`src/rtl/cpu_pkg.sv`:
```
// Shared CPU definitions: ALUop/funct encodings, default widths and the
// control-word layout carried down the pipeline.
package cpu_pkg;

   localparam int DATA_W_DEF = 32;
   localparam int REG_W_DEF  = 5;

   typedef enum logic [2:0] {
      ALU_LWSW  = 3'b000,
      ALU_BEQ   = 3'b001,
      ALU_ADDI  = 3'b010,
      ALU_SUBI  = 3'b011,
      ALU_RTYPE = 3'b100
   } alu_op_e;

   localparam logic [5:0] FUNCT_ADD = 6'b100000;
   localparam logic [5:0] FUNCT_SUB = 6'b100010;
   localparam logic [5:0] FUNCT_XOR = 6'b100110;
   localparam logic [5:0] FUNCT_JR  = 6'b001000;

   typedef struct packed {
      logic [2:0] alu_op;
      logic [5:0] funct;
      logic       reg_write;
      logic       mem_read;
      logic       mem_write;
      logic       mem_to_reg;
      logic       alu_src;
      logic       reg_dst;
   } ctrl_t;

   // All-zero word: ALUop add, no writeback, no store -- architecturally inert.
   localparam ctrl_t CTRL_BUBBLE = '0;

endpackage

```
`src/rtl/load_use_detect.sv`:
```
// Load-use hazard check between the load in EX and the instruction in ID.
// Purely combinational so the forwarding unit can share it.
module load_use_detect #(
   parameter int REG_W = 5
) (
   input  logic             ex_valid_i,
   input  logic             ex_mem_read_i,
   input  logic [REG_W-1:0] ex_rt_i,
   input  logic             id_valid_i,
   input  logic [REG_W-1:0] id_rs_i,
   input  logic [REG_W-1:0] id_rt_i,
   output logic             hazard_o
);

   // r0 is hardwired to zero, so a load targeting it never produces a dependency.
   assign hazard_o = ex_valid_i & ex_mem_read_i & id_valid_i & (ex_rt_i != '0) &
                     ((ex_rt_i == id_rs_i) | (ex_rt_i == id_rt_i));

endmodule

```
`src/rtl/id_ex_stage.sv`:
```
// ID/EX pipeline register with load-use stall, bubble insertion on hazard or
// flush, and a saturating bubble counter for performance debug.
module id_ex_stage
   import cpu_pkg::*;
#(
   parameter int DATA_W = DATA_W_DEF,
   parameter int REG_W  = REG_W_DEF,
   parameter int CNT_W  = 16
) (
   input  logic              clk,
   input  logic              reset,
   input  logic              flush,
   input  logic              id_valid,
   input  logic [2:0]        id_alu_op,
   input  logic [5:0]        id_funct,
   input  logic              id_reg_write,
   input  logic              id_mem_read,
   input  logic              id_mem_write,
   input  logic              id_mem_to_reg,
   input  logic              id_alu_src,
   input  logic              id_reg_dst,
   input  logic [REG_W-1:0]  id_rs,
   input  logic [REG_W-1:0]  id_rt,
   input  logic [REG_W-1:0]  id_rd,
   input  logic [DATA_W-1:0] id_rs_data,
   input  logic [DATA_W-1:0] id_rt_data,
   input  logic [DATA_W-1:0] id_imm,
   output logic              stall_out,
   output logic              ex_valid,
   output logic [2:0]        ex_alu_op,
   output logic [5:0]        ex_funct,
   output logic              ex_reg_write,
   output logic              ex_mem_read,
   output logic              ex_mem_write,
   output logic              ex_mem_to_reg,
   output logic              ex_alu_src,
   output logic              ex_reg_dst,
   output logic [REG_W-1:0]  ex_rs,
   output logic [REG_W-1:0]  ex_rt,
   output logic [REG_W-1:0]  ex_rd,
   output logic [DATA_W-1:0] ex_rs_data,
   output logic [DATA_W-1:0] ex_rt_data,
   output logic [DATA_W-1:0] ex_imm,
   output logic [CNT_W-1:0]  bubble_count
);

   ctrl_t             ctrl_q, ctrl_d;
   logic              valid_q, valid_d;
   logic [REG_W-1:0]  rs_q, rs_d, rt_q, rt_d, rd_q, rd_d;
   logic [DATA_W-1:0] rs_data_q, rs_data_d, rt_data_q, rt_data_d, imm_q, imm_d;
   logic [CNT_W-1:0]  bubble_q, bubble_d;
   logic              hazard, load_bubble;

   load_use_detect #(.REG_W(REG_W)) u_lud (
      .ex_valid_i    (valid_q),
      .ex_mem_read_i (ctrl_q.mem_read),
      .ex_rt_i       (rt_q),
      .id_valid_i    (id_valid),
      .id_rs_i       (id_rs),
      .id_rt_i       (id_rt),
      .hazard_o      (hazard)
   );

   // A flushed instruction is discarded, so there is nothing to hold upstream.
   assign stall_out   = hazard & ~flush & ~reset;
   assign load_bubble = flush | hazard;

   always_comb begin
      ctrl_d    = CTRL_BUBBLE;
      valid_d   = 1'b0;
      rs_d      = '0;
      rt_d      = '0;
      rd_d      = '0;
      rs_data_d = '0;
      rt_data_d = '0;
      imm_d     = '0;
      bubble_d  = bubble_q;
      if (load_bubble) begin
         if (id_valid && bubble_q != '1) bubble_d = bubble_q + CNT_W'(1);
      end else begin
         ctrl_d    = '{alu_op: id_alu_op, funct: id_funct, reg_write: id_reg_write,
                       mem_read: id_mem_read, mem_write: id_mem_write,
                       mem_to_reg: id_mem_to_reg, alu_src: id_alu_src,
                       reg_dst: id_reg_dst};
         valid_d   = id_valid;
         rs_d      = id_rs;
         rt_d      = id_rt;
         rd_d      = id_rd;
         rs_data_d = id_rs_data;
         rt_data_d = id_rt_data;
         imm_d     = id_imm;
      end
   end

   always_ff @(posedge clk) begin
      if (reset) begin
         ctrl_q    <= CTRL_BUBBLE;
         valid_q   <= 1'b0;
         rs_q      <= '0;
         rt_q      <= '0;
         rd_q      <= '0;
         rs_data_q <= '0;
         rt_data_q <= '0;
         imm_q     <= '0;
         bubble_q  <= '0;
      end else begin
         ctrl_q    <= ctrl_d;
         valid_q   <= valid_d;
         rs_q      <= rs_d;
         rt_q      <= rt_d;
         rd_q      <= rd_d;
         rs_data_q <= rs_data_d;
         rt_data_q <= rt_data_d;
         imm_q     <= imm_d;
         bubble_q  <= bubble_d;
      end
   end

   assign ex_valid      = valid_q;
   assign ex_alu_op     = ctrl_q.alu_op;
   assign ex_funct      = ctrl_q.funct;
   assign ex_reg_write  = ctrl_q.reg_write;
   assign ex_mem_read   = ctrl_q.mem_read;
   assign ex_mem_write  = ctrl_q.mem_write;
   assign ex_mem_to_reg = ctrl_q.mem_to_reg;
   assign ex_alu_src    = ctrl_q.alu_src;
   assign ex_reg_dst    = ctrl_q.reg_dst;
   assign ex_rs         = rs_q;
   assign ex_rt         = rt_q;
   assign ex_rd         = rd_q;
   assign ex_rs_data    = rs_data_q;
   assign ex_rt_data    = rt_data_q;
   assign ex_imm        = imm_q;
   assign bubble_count  = bubble_q;

endmodule

```
`config.mk`:
```
export PLATFORM = ihp-sg13g2
export DESIGN_NAME = id_ex_stage
export DESIGN_NICKNAME = d
export VERILOG_FILES = /design/src/rtl/cpu_pkg.sv /design/src/rtl/load_use_detect.sv /design/src/rtl/id_ex_stage.sv
export SDC_FILE = /design/constraint.sdc
export NUM_CORES = 1
export LEC_CHECK = 0
export BUFFER_PORTS_ARGS = -buffer_cell sg13g2_buf_2
export CAP_MARGIN = 20
export CORE_ASPECT_RATIO = 0.6
export CORE_MARGIN = 25
export CORE_UTILIZATION = 35
export CTS_BUF_LIST = sg13g2_buf_4
export DETAILED_ROUTE_END_ITERATION = 6
export SYNTH_ARGS = -nofsm -noshare
export SYNTH_HDL_FRONTEND = slang
export SYNTH_HIERARCHICAL = 1
export SYNTH_SLANG_ARGS = --single-unit
```
`constraint.sdc`:
```
create_clock -name clk -period 1.99 [get_ports clk]
set_input_delay 0.199 -clock clk [delete_from_list [all_inputs] [get_ports clk]]
set_output_delay 0.199 -clock clk [all_outputs]
set_load 0.05 [all_outputs]
```
==> results.py, run 1 <==
metrics = {
    "clocking": {
        "cts_buffers": 49,
        "clk_pin_slew_ns": 0.04,
        "htreeDepth": 5,
        "clock_sinks": 143,
        "cts_setup_buffers": 0,
        "cts_root_buffer": "buf_4",
        "clockBufferDepth": 3,
        "cts_tree": "built",
        "clock_latency_ns": 0.38,
    },
    "yosys": {
        "synthXorXnorAreaFrac_pct": 1.55,
        "yosys.area.top_type": "dfrbpq_1",
        "ys_seq_area_share_pct": 75.0,
        "synth_warnings": 4,
        "muxShareOfSynthArea_pct": 0.777,
        "yosysUniqueCellTypes": 29,
        "synth_area_per_cell_sq_um": 24.1,
        "synth_top_area_share_pct": 75.0,
        "synth-compound-area-share_pct": 2.08,
        "ys_seq_elements": 143,
        "ys_top_cells_by_area": "dfrbpq_1 75%, and2_1 12%, buf_1 1.1%",
        "synth_comb_area_leader": "simple AND/OR/NAND/NOR gates",
        "syn_inst": 387,
        "syn_area_sq_um": 9340,
        "synth-simple-area-share_pct": 18.4,
    },
    "placed_design": {
        "place.gp.congestion": 0.606,
        "dpl.hpwl_microns": 20600,
        "io_buffer_count": 273,
        "dp_cells": 814,
        "dpl_cell_area_sq_um": 12900,
        "pre_cts_ws_ns": 0.347,
    },
    "drt": {
        "routed_via_density": 4.52,
        "drcViolationCount": 0,
        "first_pass_iters": 4,
        "vias": 4544,
        "ant_nets": 0,
        "first_iter_violations": 195,
        "drt_wl_total_microns": 28200,
        "wl_per_cell_microns": 28.0,
    },
    "grt": {
        "grt-ovfl-total": 0,
        "grt_pass1_vias": 4814,
        "grt_use_metal2_pct": 21.6,
        "busiest_layer": "Metal2",
        "grt_usage_pct": 7.94,
        "grt_use_metal4_pct": 0,
        "grt_pass1_wl_microns": 39800,
        "grt_use_metal3_pct": 11.4,
        "grt_max_degree": 17,
        "antenna_found_initial": 0,
    },
    "floorplan": {
        "coreArea_sq_um": 26200,
        "io_pins": 274,
        "die_area_sq_um": 46000,
        "die_y_microns": 177,
        "die_w_microns": 261,
        "taps": 0,
        "start_util_pct": 35.6,
        "rows": 33,
    },
    "critical_path": {
        "path_class": "primary input to primary output",
        "cp.required_ns": 1.79,
        "endpoint_kind": "primary output",
        "worst_setup_path_start_kind": "primary input",
        "crit_fanout": 3,
        "cp.arrival_ns": 1.45,
    },
    "power_and_ir_drop": {
        "combPwrFrac_pct": 10.0,
        "p_int_mw": 5.21,
        "swShare_pct": 17.6,
        "powerDensity_nw_per_um2": 401,
        "switching_power_mw": 1.12,
        "seq_power_share_pct": 63.4,
        "p_clk_share_pct": 26.6,
        "p_leak_nw": 772,
        "irDropWorstVdd_uv": 4650,
    },
    "layout": {
        "layout.cells.non_filler": 1005,
        "final_nets": 1122,
        "multi_input_area_sq_um": 2130,
        "seq_area_sq_um": 7010,
        "area_growth_pct": 69.2,
        "diodes": 0,
        "drive_gt1_share_pct": 32.8,
        "fill_cells": 1360,
        "fin_area_sq_um": 15800,
    },
    "sta": {
        "holdWs_ns": 0.0434,
        "rsz0062_at_grt": "false",
        "report.final.slew_viol_count": 0,
        "min_period_over_period_pct": 82.9,
        "max_clock_freq_mhz": 606,
        "max_slew.worst_pin.slew_ns": 0.277,
        "clock_skew_ns": 0.0106,
        "hold_violations": 0,
        "final.min_clock_period_ns": 1.65,
        "slew_headroom_pct": 88.9,
        "drv_fanout": 1,
        "setup_viol": 0,
        "tns_ns": 0,
        "setup_ws_ns": 0.340,
    },
    "outcome": {
        "violations": "max-fanout violations",
        "status": "finished, violations left",
    },
    "job": {
        "cap_violations": 0,
    },
    "hold_path": {
        "hold_class": "primary input to register",
    },
}
[what timing repair did]
item                                   4_1_cts  5_1_grt
resized for setup                            0        0
hold buffers                               127        0
endpoints found under the hold margin      127        0
[cells in the mapped netlist]
cell type	instances
a221oi_1	1
a21o_1	2
and2_1	128
nor4_1	2
xor2_1	6
buf_1	14
tiehi	1
nor2b_1	4
nor4_2	2
nor2_1	12
inv_1	9
or2_1	1
dfrbpq_1	143
and4_1	2
buf_4	1
nand3_1	6
nand4_1	5
and3_1	2
mux2_1	4
nand2b_1	1
or3_1	1
nor3_2	4
xnor2_1	4
nor3_1	8
o21ai_1	6
nand2_1	3
buf_2	3
or3_2	1
a21oi_1	11
[path summary, 6_finish.rpt]
check / start / endpoint / slack (ns) / depth (start not counted)
max: id_rt[4] / stall_out / 0.34 / 9
min: reset / bubble_count[3] / 0.04 / 3
max reg2reg: ex_rt[0] / bubble_count[9] / 0.37 / 8
min reg2reg: bubble_count[3] / bubble_count[3] / 0.31 / 1
[cells in the final DEF, fill, tap and decap left out]
master	n
nor2_1	12
buf_2	273
nand4_1	5
nor2b_1	4
xnor2_1	4
or3_2	1
xor2_1	6
nor4_2	2
nand2b_1	1
and2_1	128
tiehi	143
and3_1	2
mux2_1	4
buf_1	29
inv_1	24
nor3_2	4
a221oi_1	1
nand3_1	6
nor3_1	8
a21oi_1	11
dlygate4sd3_1	127
buf_4	50
nand2_1	3
and4_1	2
or3_1	1
a21o_1	2
o21ai_1	6
dfrbpq_1	143
or2_1	1
nor4_1	2
[power by group through the flow]
stage	logic, mW	clock network, mW	registers, mW
after floorplan	0.100	0	4.22
after global placement	0.463	0	4.05
after detailed placement	0.464	0	4.06
after CTS	0.623	1.73	4.01
after global routing	0.671	1.88	4.01
final	0.632	1.68	4.01
[logic make-up after synthesis]
group / after synthesis
compound gates: 20
xor+xnor: 10
buf+inv: 27
flops: 143
mux: 4
other cells: 1
simple gates: 182
[cell type report]
type                       count  share of cell area [%]
timing repair buffer         430                    30.2
tie                          143                    6.57
sequential                   143                    44.4
clock inverter                15                   0.517
multi-input combinational    216                    13.5
inverter                       9                   0.310
clock buffer                  49                    4.50
[per-layer routing]
metal	share of wire (%)	wire length (microns)
Metal3	39	10900
Metal2	60	16900
Metal4	1.2	351
Metal5	0	0
[worst max-delay path, cell delays in order]
cell	delay, ns
dlygate4sd3_1	0.37
buf_2	0.09
xor2_1	0.11
nor3_2	0.10
nand3_1	0.10
a21oi_1	0.15
inv_1	0.05
nor3_1	0.10
buf_2	0.17
[metrics by stage]
stage,total power [mW],utilization (%)
floorplan,4.32,-
global placement,4.52,49.3
detailed placement,4.52,49.3
CTS,6.37,60.2
global route,6.56,60.2
finish,6.33,60.2
Note: power is estimated with default switching activity, not from simulation.
==> run 2: changes to the inputs <==
==> constraint.sdc (replaced) <==
create_clock -name clk -period 1.7 [get_ports clk]
set_input_delay 0.17 -clock clk [delete_from_list [all_inputs] [get_ports clk]]
set_output_delay 0.17 -clock clk [all_outputs]
set_load 0.05 [all_outputs]
==> results.py, run 2 (synthesis gave the netlist of run 1 again) <==
metrics = {
    "clocking": {
        "cts_root_buffer": "buf_4",
        "clock_latency_ns": 0.38,
        "clock_sinks": 143,
        "clk_pin_slew_ns": 0.04,
        "clockBufferDepth": 3,
        "htreeDepth": 5,
        "cts_buffers": 49,
        "cts_tree": "built",
    },
    "drt": {
        "routed_via_density": 4.52,
        "vias": 4547,
        "wl_per_cell_microns": 27.8,
        "drt_wl_total_microns": 27900,
        "ant_nets": 0,
        "first_pass_iters": 4,
        "first_iter_violations": 166,
        "drcViolationCount": 0,
    },
    "sta": {
        "rsz0062_at_grt": "false",
        "setup_viol": 0,
        "report.final.slew_viol_count": 0,
        "max_clock_freq_mhz": 627,
        "clock_skew_ns": 0.0160,
        "drv_fanout": 1,
        "hold_violations": 0,
        "slew_headroom_pct": 88.8,
        "min_period_over_period_pct": 93.8,
        "tns_ns": 0,
        "max_slew.worst_pin.slew_ns": 0.282,
        "final.min_clock_period_ns": 1.59,
    },
    "grt": {
        "antenna_found_initial": 0,
        "grt_usage_pct": 7.90,
        "grt_pass1_vias": 4872,
        "grt_pass1_wl_microns": 39800,
        "grt-ovfl-total": 0,
        "grt_max_degree": 17,
    },
    "outcome": {
        "violations": "max-fanout violations",
        "status": "finished, violations left",
    },
    "critical_path": {
        "cp.required_ns": 1.53,
        "crit_fanout": 3,
        "endpoint_kind": "primary output",
        "cp.arrival_ns": 1.42,
        "worst_setup_path_start_kind": "primary input",
        "path_class": "primary input to primary output",
    },
    "power_and_ir_drop": {
        "p_leak_nw": 773,
        "powerDensity_nw_per_um2": 468,
        "power_mw": 7.42,
        "irDropWorstVdd_uv": 6460,
        "p_int_mw": 6.10,
        "p_clk_share_pct": 26.6,
        "combPwrFrac_pct": 10.0,
        "swShare_pct": 17.7,
        "switching_power_mw": 1.31,
        "seq_power_share_pct": 63.3,
    },
    "floorplan": {
        "coreArea_sq_um": 26200,
        "die_y_microns": 177,
        "start_util_pct": 35.6,
        "taps": 0,
        "die_area_sq_um": 46000,
        "die_w_microns": 261,
        "io_pins": 274,
        "rows": 33,
    },
    "layout": {
        "area_growth_pct": 69.8,
        "final_nets": 1124,
        "fill_cells": 1321,
        "drive_gt1_share_pct": 33.4,
        "diodes": 0,
        "final_cell_mix": "276 x buf_2, 143 x dfrbpq_1, 143 x tiehi, 128 x and2_1, 128 x dlygate4sd3_1",
        "final_common_cell": "buf_2",
    },
    "hold_path": {
        "hold_class": "primary input to register",
    },
    "placed_design": {
        "io_buffer_count": 273,
        "dpl.hpwl_microns": 20200,
        "place.gp.congestion": 0.606,
    },
    "job": {
        "cap_violations": 0,
    },
}
run 2: repair_timing:
| item | 4_1_cts | 5_1_grt |
|---|---|---|
| hold buffers | 128 | 0 |
| setup buffers | 0 | 2 |
| gates resized for setup | 0 | 2 |
| hold endpoints to repair | 128 | 0 |
| endpoints found under the setup margin | 0 | 8 |
run 2: final cells by class:
cell class / count / area (sq um) / area share, %
inverter: 9 / 49.0 / 0.309
tie: 143 / 1040 / 6.55
multi-input combinational: 216 / 2140 / 13.5
clock inverter: 15 / 81.6 / 0.515
clock buffer: 49 / 711 / 4.49
timing repair buffer: 432 / 4830 / 30.5
sequential: 143 / 7010 / 44.2
run 2: worst paths after layout:
path / slack [ns] / to / depth (start not counted) / from
max: 0.11 / stall_out / 9 / id_rt[4]
min: 0.10 / ex_valid / 4 / flush
max reg2reg: 0.15 / bubble_count[9] / 9 / ex_rt[4]
min reg2reg: 0.31 / bubble_count[3] / 1 / bubble_count[3]
run 2: power by group through the flow:
stage          clock network [mW]  logic (mW)  registers (mW)
6_report                     1.97       0.744            4.70
5_1_grt                      2.20       0.792            4.70
4_1_cts                      2.03       0.733            4.69
3_5_place_dp                    0       0.545            4.75
3_3_place_gp                    0       0.542            4.74
2_1_floorplan                   0       0.117            4.94
run 2: routing by layer:
| metal | share of wire [%] | wire, microns | vias up | track usage (%) |
|---|---|---|---|---|
| Metal5 | 0.043 | 12 | - | 0 |
| Metal4 | 0.92 | 256 | 2 | 0 |
| Metal3 | 39 | 10900 | 44 | 11.4 |
| Metal2 | 60 | 16800 | 2056 | 21.3 |
| Metal1 | - | - | 2445 | - |
run 2: metrics by stage:
stage / setup slack [ns] / std cells / utilization, % / hold WS [ns] / area [sq um]
after floorplan: 0.0617 / 529 / - / 0.257 / 10400
after global placement: 0.0977 / 813 / 49.3 / 0.311 / 12900
after detailed placement: 0.0488 / 813 / 49.3 / 0.304 / 12900
after CTS: 0.0667 / 1005 / 60.3 / 0.0853 / 15800
after global routing: 0.0188 / 1007 / 60.4 / 0.0719 / 15800
final: 0.106 / 1007 / 60.4 / 0.102 / 15800
run 2: worst max-delay path: stages:
cell and delay, ns:
dlygate4sd3_1 0.38, buf_2 0.10, xor2_1 0.11, nor3_2 0.11, nand3_1 0.12, a21oi_2 0.11
inv_1 0.05, nor3_1 0.11, buf_4 0.16
==> run 3: changes to the inputs <==
--- a/config.mk
+++ b/config.mk
@@ -8,7 +8,7 @@
 export BUFFER_PORTS_ARGS = -buffer_cell sg13g2_buf_2
 export CAP_MARGIN = 20
 export CORE_ASPECT_RATIO = 0.6
-export CORE_MARGIN = 25
+export CORE_MARGIN = 20
 export CORE_UTILIZATION = 35
 export CTS_BUF_LIST = sg13g2_buf_4
 export DETAILED_ROUTE_END_ITERATION = 6
==> results.py, run 3 (synthesis gave the netlist of run 1 again) <==
metrics = {
    "outcome": {
        "status": "finished, violations left",
        "violations": "max-fanout violations",
    },
    "power_and_ir_drop": {
        "power_mw": 7.43,
        "irDropWorstVdd_uv": 5510,
        "powerDensity_nw_per_um2": 467,
        "p_leak_nw": 730,
        "p_clk_share_pct": 26.6,
        "p_int_mw": 6.11,
        "switching_power_mw": 1.32,
        "seq_power_share_pct": 63.3,
        "combPwrFrac_pct": 10.1,
        "swShare_pct": 17.8,
    },
    "floorplan": {
        "rows": 32,
        "die_area_sq_um": 41800,
        "coreArea_sq_um": 25400,
        "io_pins": 274,
        "taps": 0,
        "start_util_pct": 36.7,
        "die_w_microns": 251,
        "die_y_microns": 167,
    },
    "layout": {
        "area_growth_pct": 70.2,
        "final_cell_mix": "279 x buf_2, 143 x tiehi, 142 x dfrbpq_1, 128 x and2_1, 127 x dlygate4sd3_1",
        "drive_gt1_share_pct": 33.9,
        "final_common_cell": "buf_2",
        "fin_area_sq_um": 15900,
        "diodes": 0,
        "fill_cells": 1226,
        "final_nets": 1127,
    },
    "critical_path": {
        "path_class": "primary input to register",
        "startpoint": "id_rs[0]",
        "reg2reg_depth": 10,
        "cp.required_ns": 1.95,
        "rr_startpoint": "ex_rt[0]",
        "reg2reg_to": "bubble_count[15]",
        "r2r_slack_ns": 0.11,
        "crit_fanout": 5,
        "cp.arrival_ns": 1.85,
        "worst_setup_path_start_kind": "primary input",
        "endpoint_kind": "register",
    },
    "drt": {
        "drcViolationCount": 0,
        "first_iter_violations": 195,
        "wl_metal3_microns": 11200,
        "route.layer.metal2.wl_microns": 16500,
        "wl_per_cell_microns": 27.7,
        "first_pass_iters": 4,
        "routed_via_density": 4.59,
        "vias": 4640,
        "drt_wl_total_microns": 28000,
        "wl_metal4_microns": 348,
        "ant_nets": 0,
    },
    "hold_path": {
        "hold_start": "reset",
        "hold_class": "primary input to register",
        "whs_endpoint": "bubble_count[9]",
        "hold_depth": 3,
    },
    "sta": {
        "report.final.slew_viol_count": 0,
        "max_slew.worst_pin.slew_ns": 0.317,
        "setup_ws_ns": 0.0920,
        "slew_headroom_pct": 87.4,
        "max_clock_freq_mhz": 622,
        "clock_skew_ns": 0.00996,
        "holdWs_ns": 0.0833,
        "hold_violations": 0,
        "setup_viol": 0,
        "min_period_over_period_pct": 94.6,
        "final.min_clock_period_ns": 1.61,
        "tns_ns": 0,
        "drv_fanout": 1,
    },
    "placed_design": {
        "io_buffer_count": 273,
        "dpl_cell_area_sq_um": 13000,
        "dpl.hpwl_microns": 19600,
        "pre_cts_ws_ns": 0.0762,
        "place.gp.congestion": 0.608,
    },
    "grt": {
        "antenna_found_initial": 0,
        "grt_usage_pct": 8.72,
        "grt_pass1_wl_microns": 40300,
        "grt_pass1_vias": 4973,
        "grt-ovfl-total": 0,
        "grt_max_degree": 17,
    },
    "clocking": {
        "clock_latency_ns": 0.38,
        "htreeDepth": 5,
        "clk_pin_slew_ns": 0.04,
        "cts_tree": "built",
        "clock_sinks": 143,
        "cts_buffers": 49,
        "cts_root_buffer": "buf_4",
        "clockBufferDepth": 3,
    },
    "job": {
        "cap_violations": 0,
    },
}
run 3: cell types whose count changed in the layout (fill, tap and decap cells not counted), sizes merged:
cell	change
buf	+4
dlygate4sd3	-1
run 3: worst max-delay path by stage:
stage,end,slack [ns],cells after the start
floorplan,bubble_count[9],0.06,10
global placement,ex_imm[7],0.09,9
detailed placement,bubble_count[14],0.08,10
CTS,stall_out,0.06,9
global route,bubble_count[14],-0.02,9
finish,bubble_count[15],0.09,12
run 3: area by class of cell:
| cell class | instances | area [sq um] | area share, % |
|---|---|---|---|
| Inverter | 9 | 49.0 | 0.308 |
| Clock buffer | 49 | 711 | 4.48 |
| Timing Repair Buffer | 435 | 4860 | 30.6 |
| Tie cell | 143 | 1040 | 6.53 |
| Multi-Input combinational cell | 216 | 2140 | 13.5 |
| Clock inverter | 15 | 81.6 | 0.514 |
| Sequential cell | 143 | 7010 | 44.1 |
run 3: power by group through the flow:
stage | registers, mW | clock network [mW] | logic (mW)
after floorplan | 4.94 | 0 | 0.117
after global placement | 4.75 | 0 | 0.543
after detailed placement | 4.75 | 0 | 0.548
after CTS | 4.70 | 2.01 | 0.734
after global routing | 4.70 | 2.20 | 0.795
final | 4.70 | 1.97 | 0.752
run 3: through the flow:
step	cells	utilization, %
after floorplan	529	-
after global routing	1010	62.5
after CTS	1008	62.4
final	1010	62.5
after detailed placement	817	51.1
after global placement	817	51.1
run 3: critical path, stage by stage:
cell and delay [ns]:
dlygate4sd3_1 0.37, buf_2 0.09, xor2_1 0.11, nor3_2 0.12, nand3_1 0.12, a21oi_2 0.11, o21ai_1 0.11, buf_1 0.13
nor3_2 0.17, buf_1 0.13, nand4_1 0.12, a21oi_1 0.10
run 3: timing repair:
item | 4_1_cts | 5_1_grt
resized for setup | 0 | 4
endpoints found under the hold margin | 127 | 0
hold buffers | 127 | 0
setup buffers | 0 | 2
endpoints found under the setup margin | 0 | 5
run 3: per-layer routing:
metal	GRT usage (%)	part of all wire [%]
Metal5	0	0
Metal4	0	1.2
Metal3	12.4	40
Metal2	23.6	59
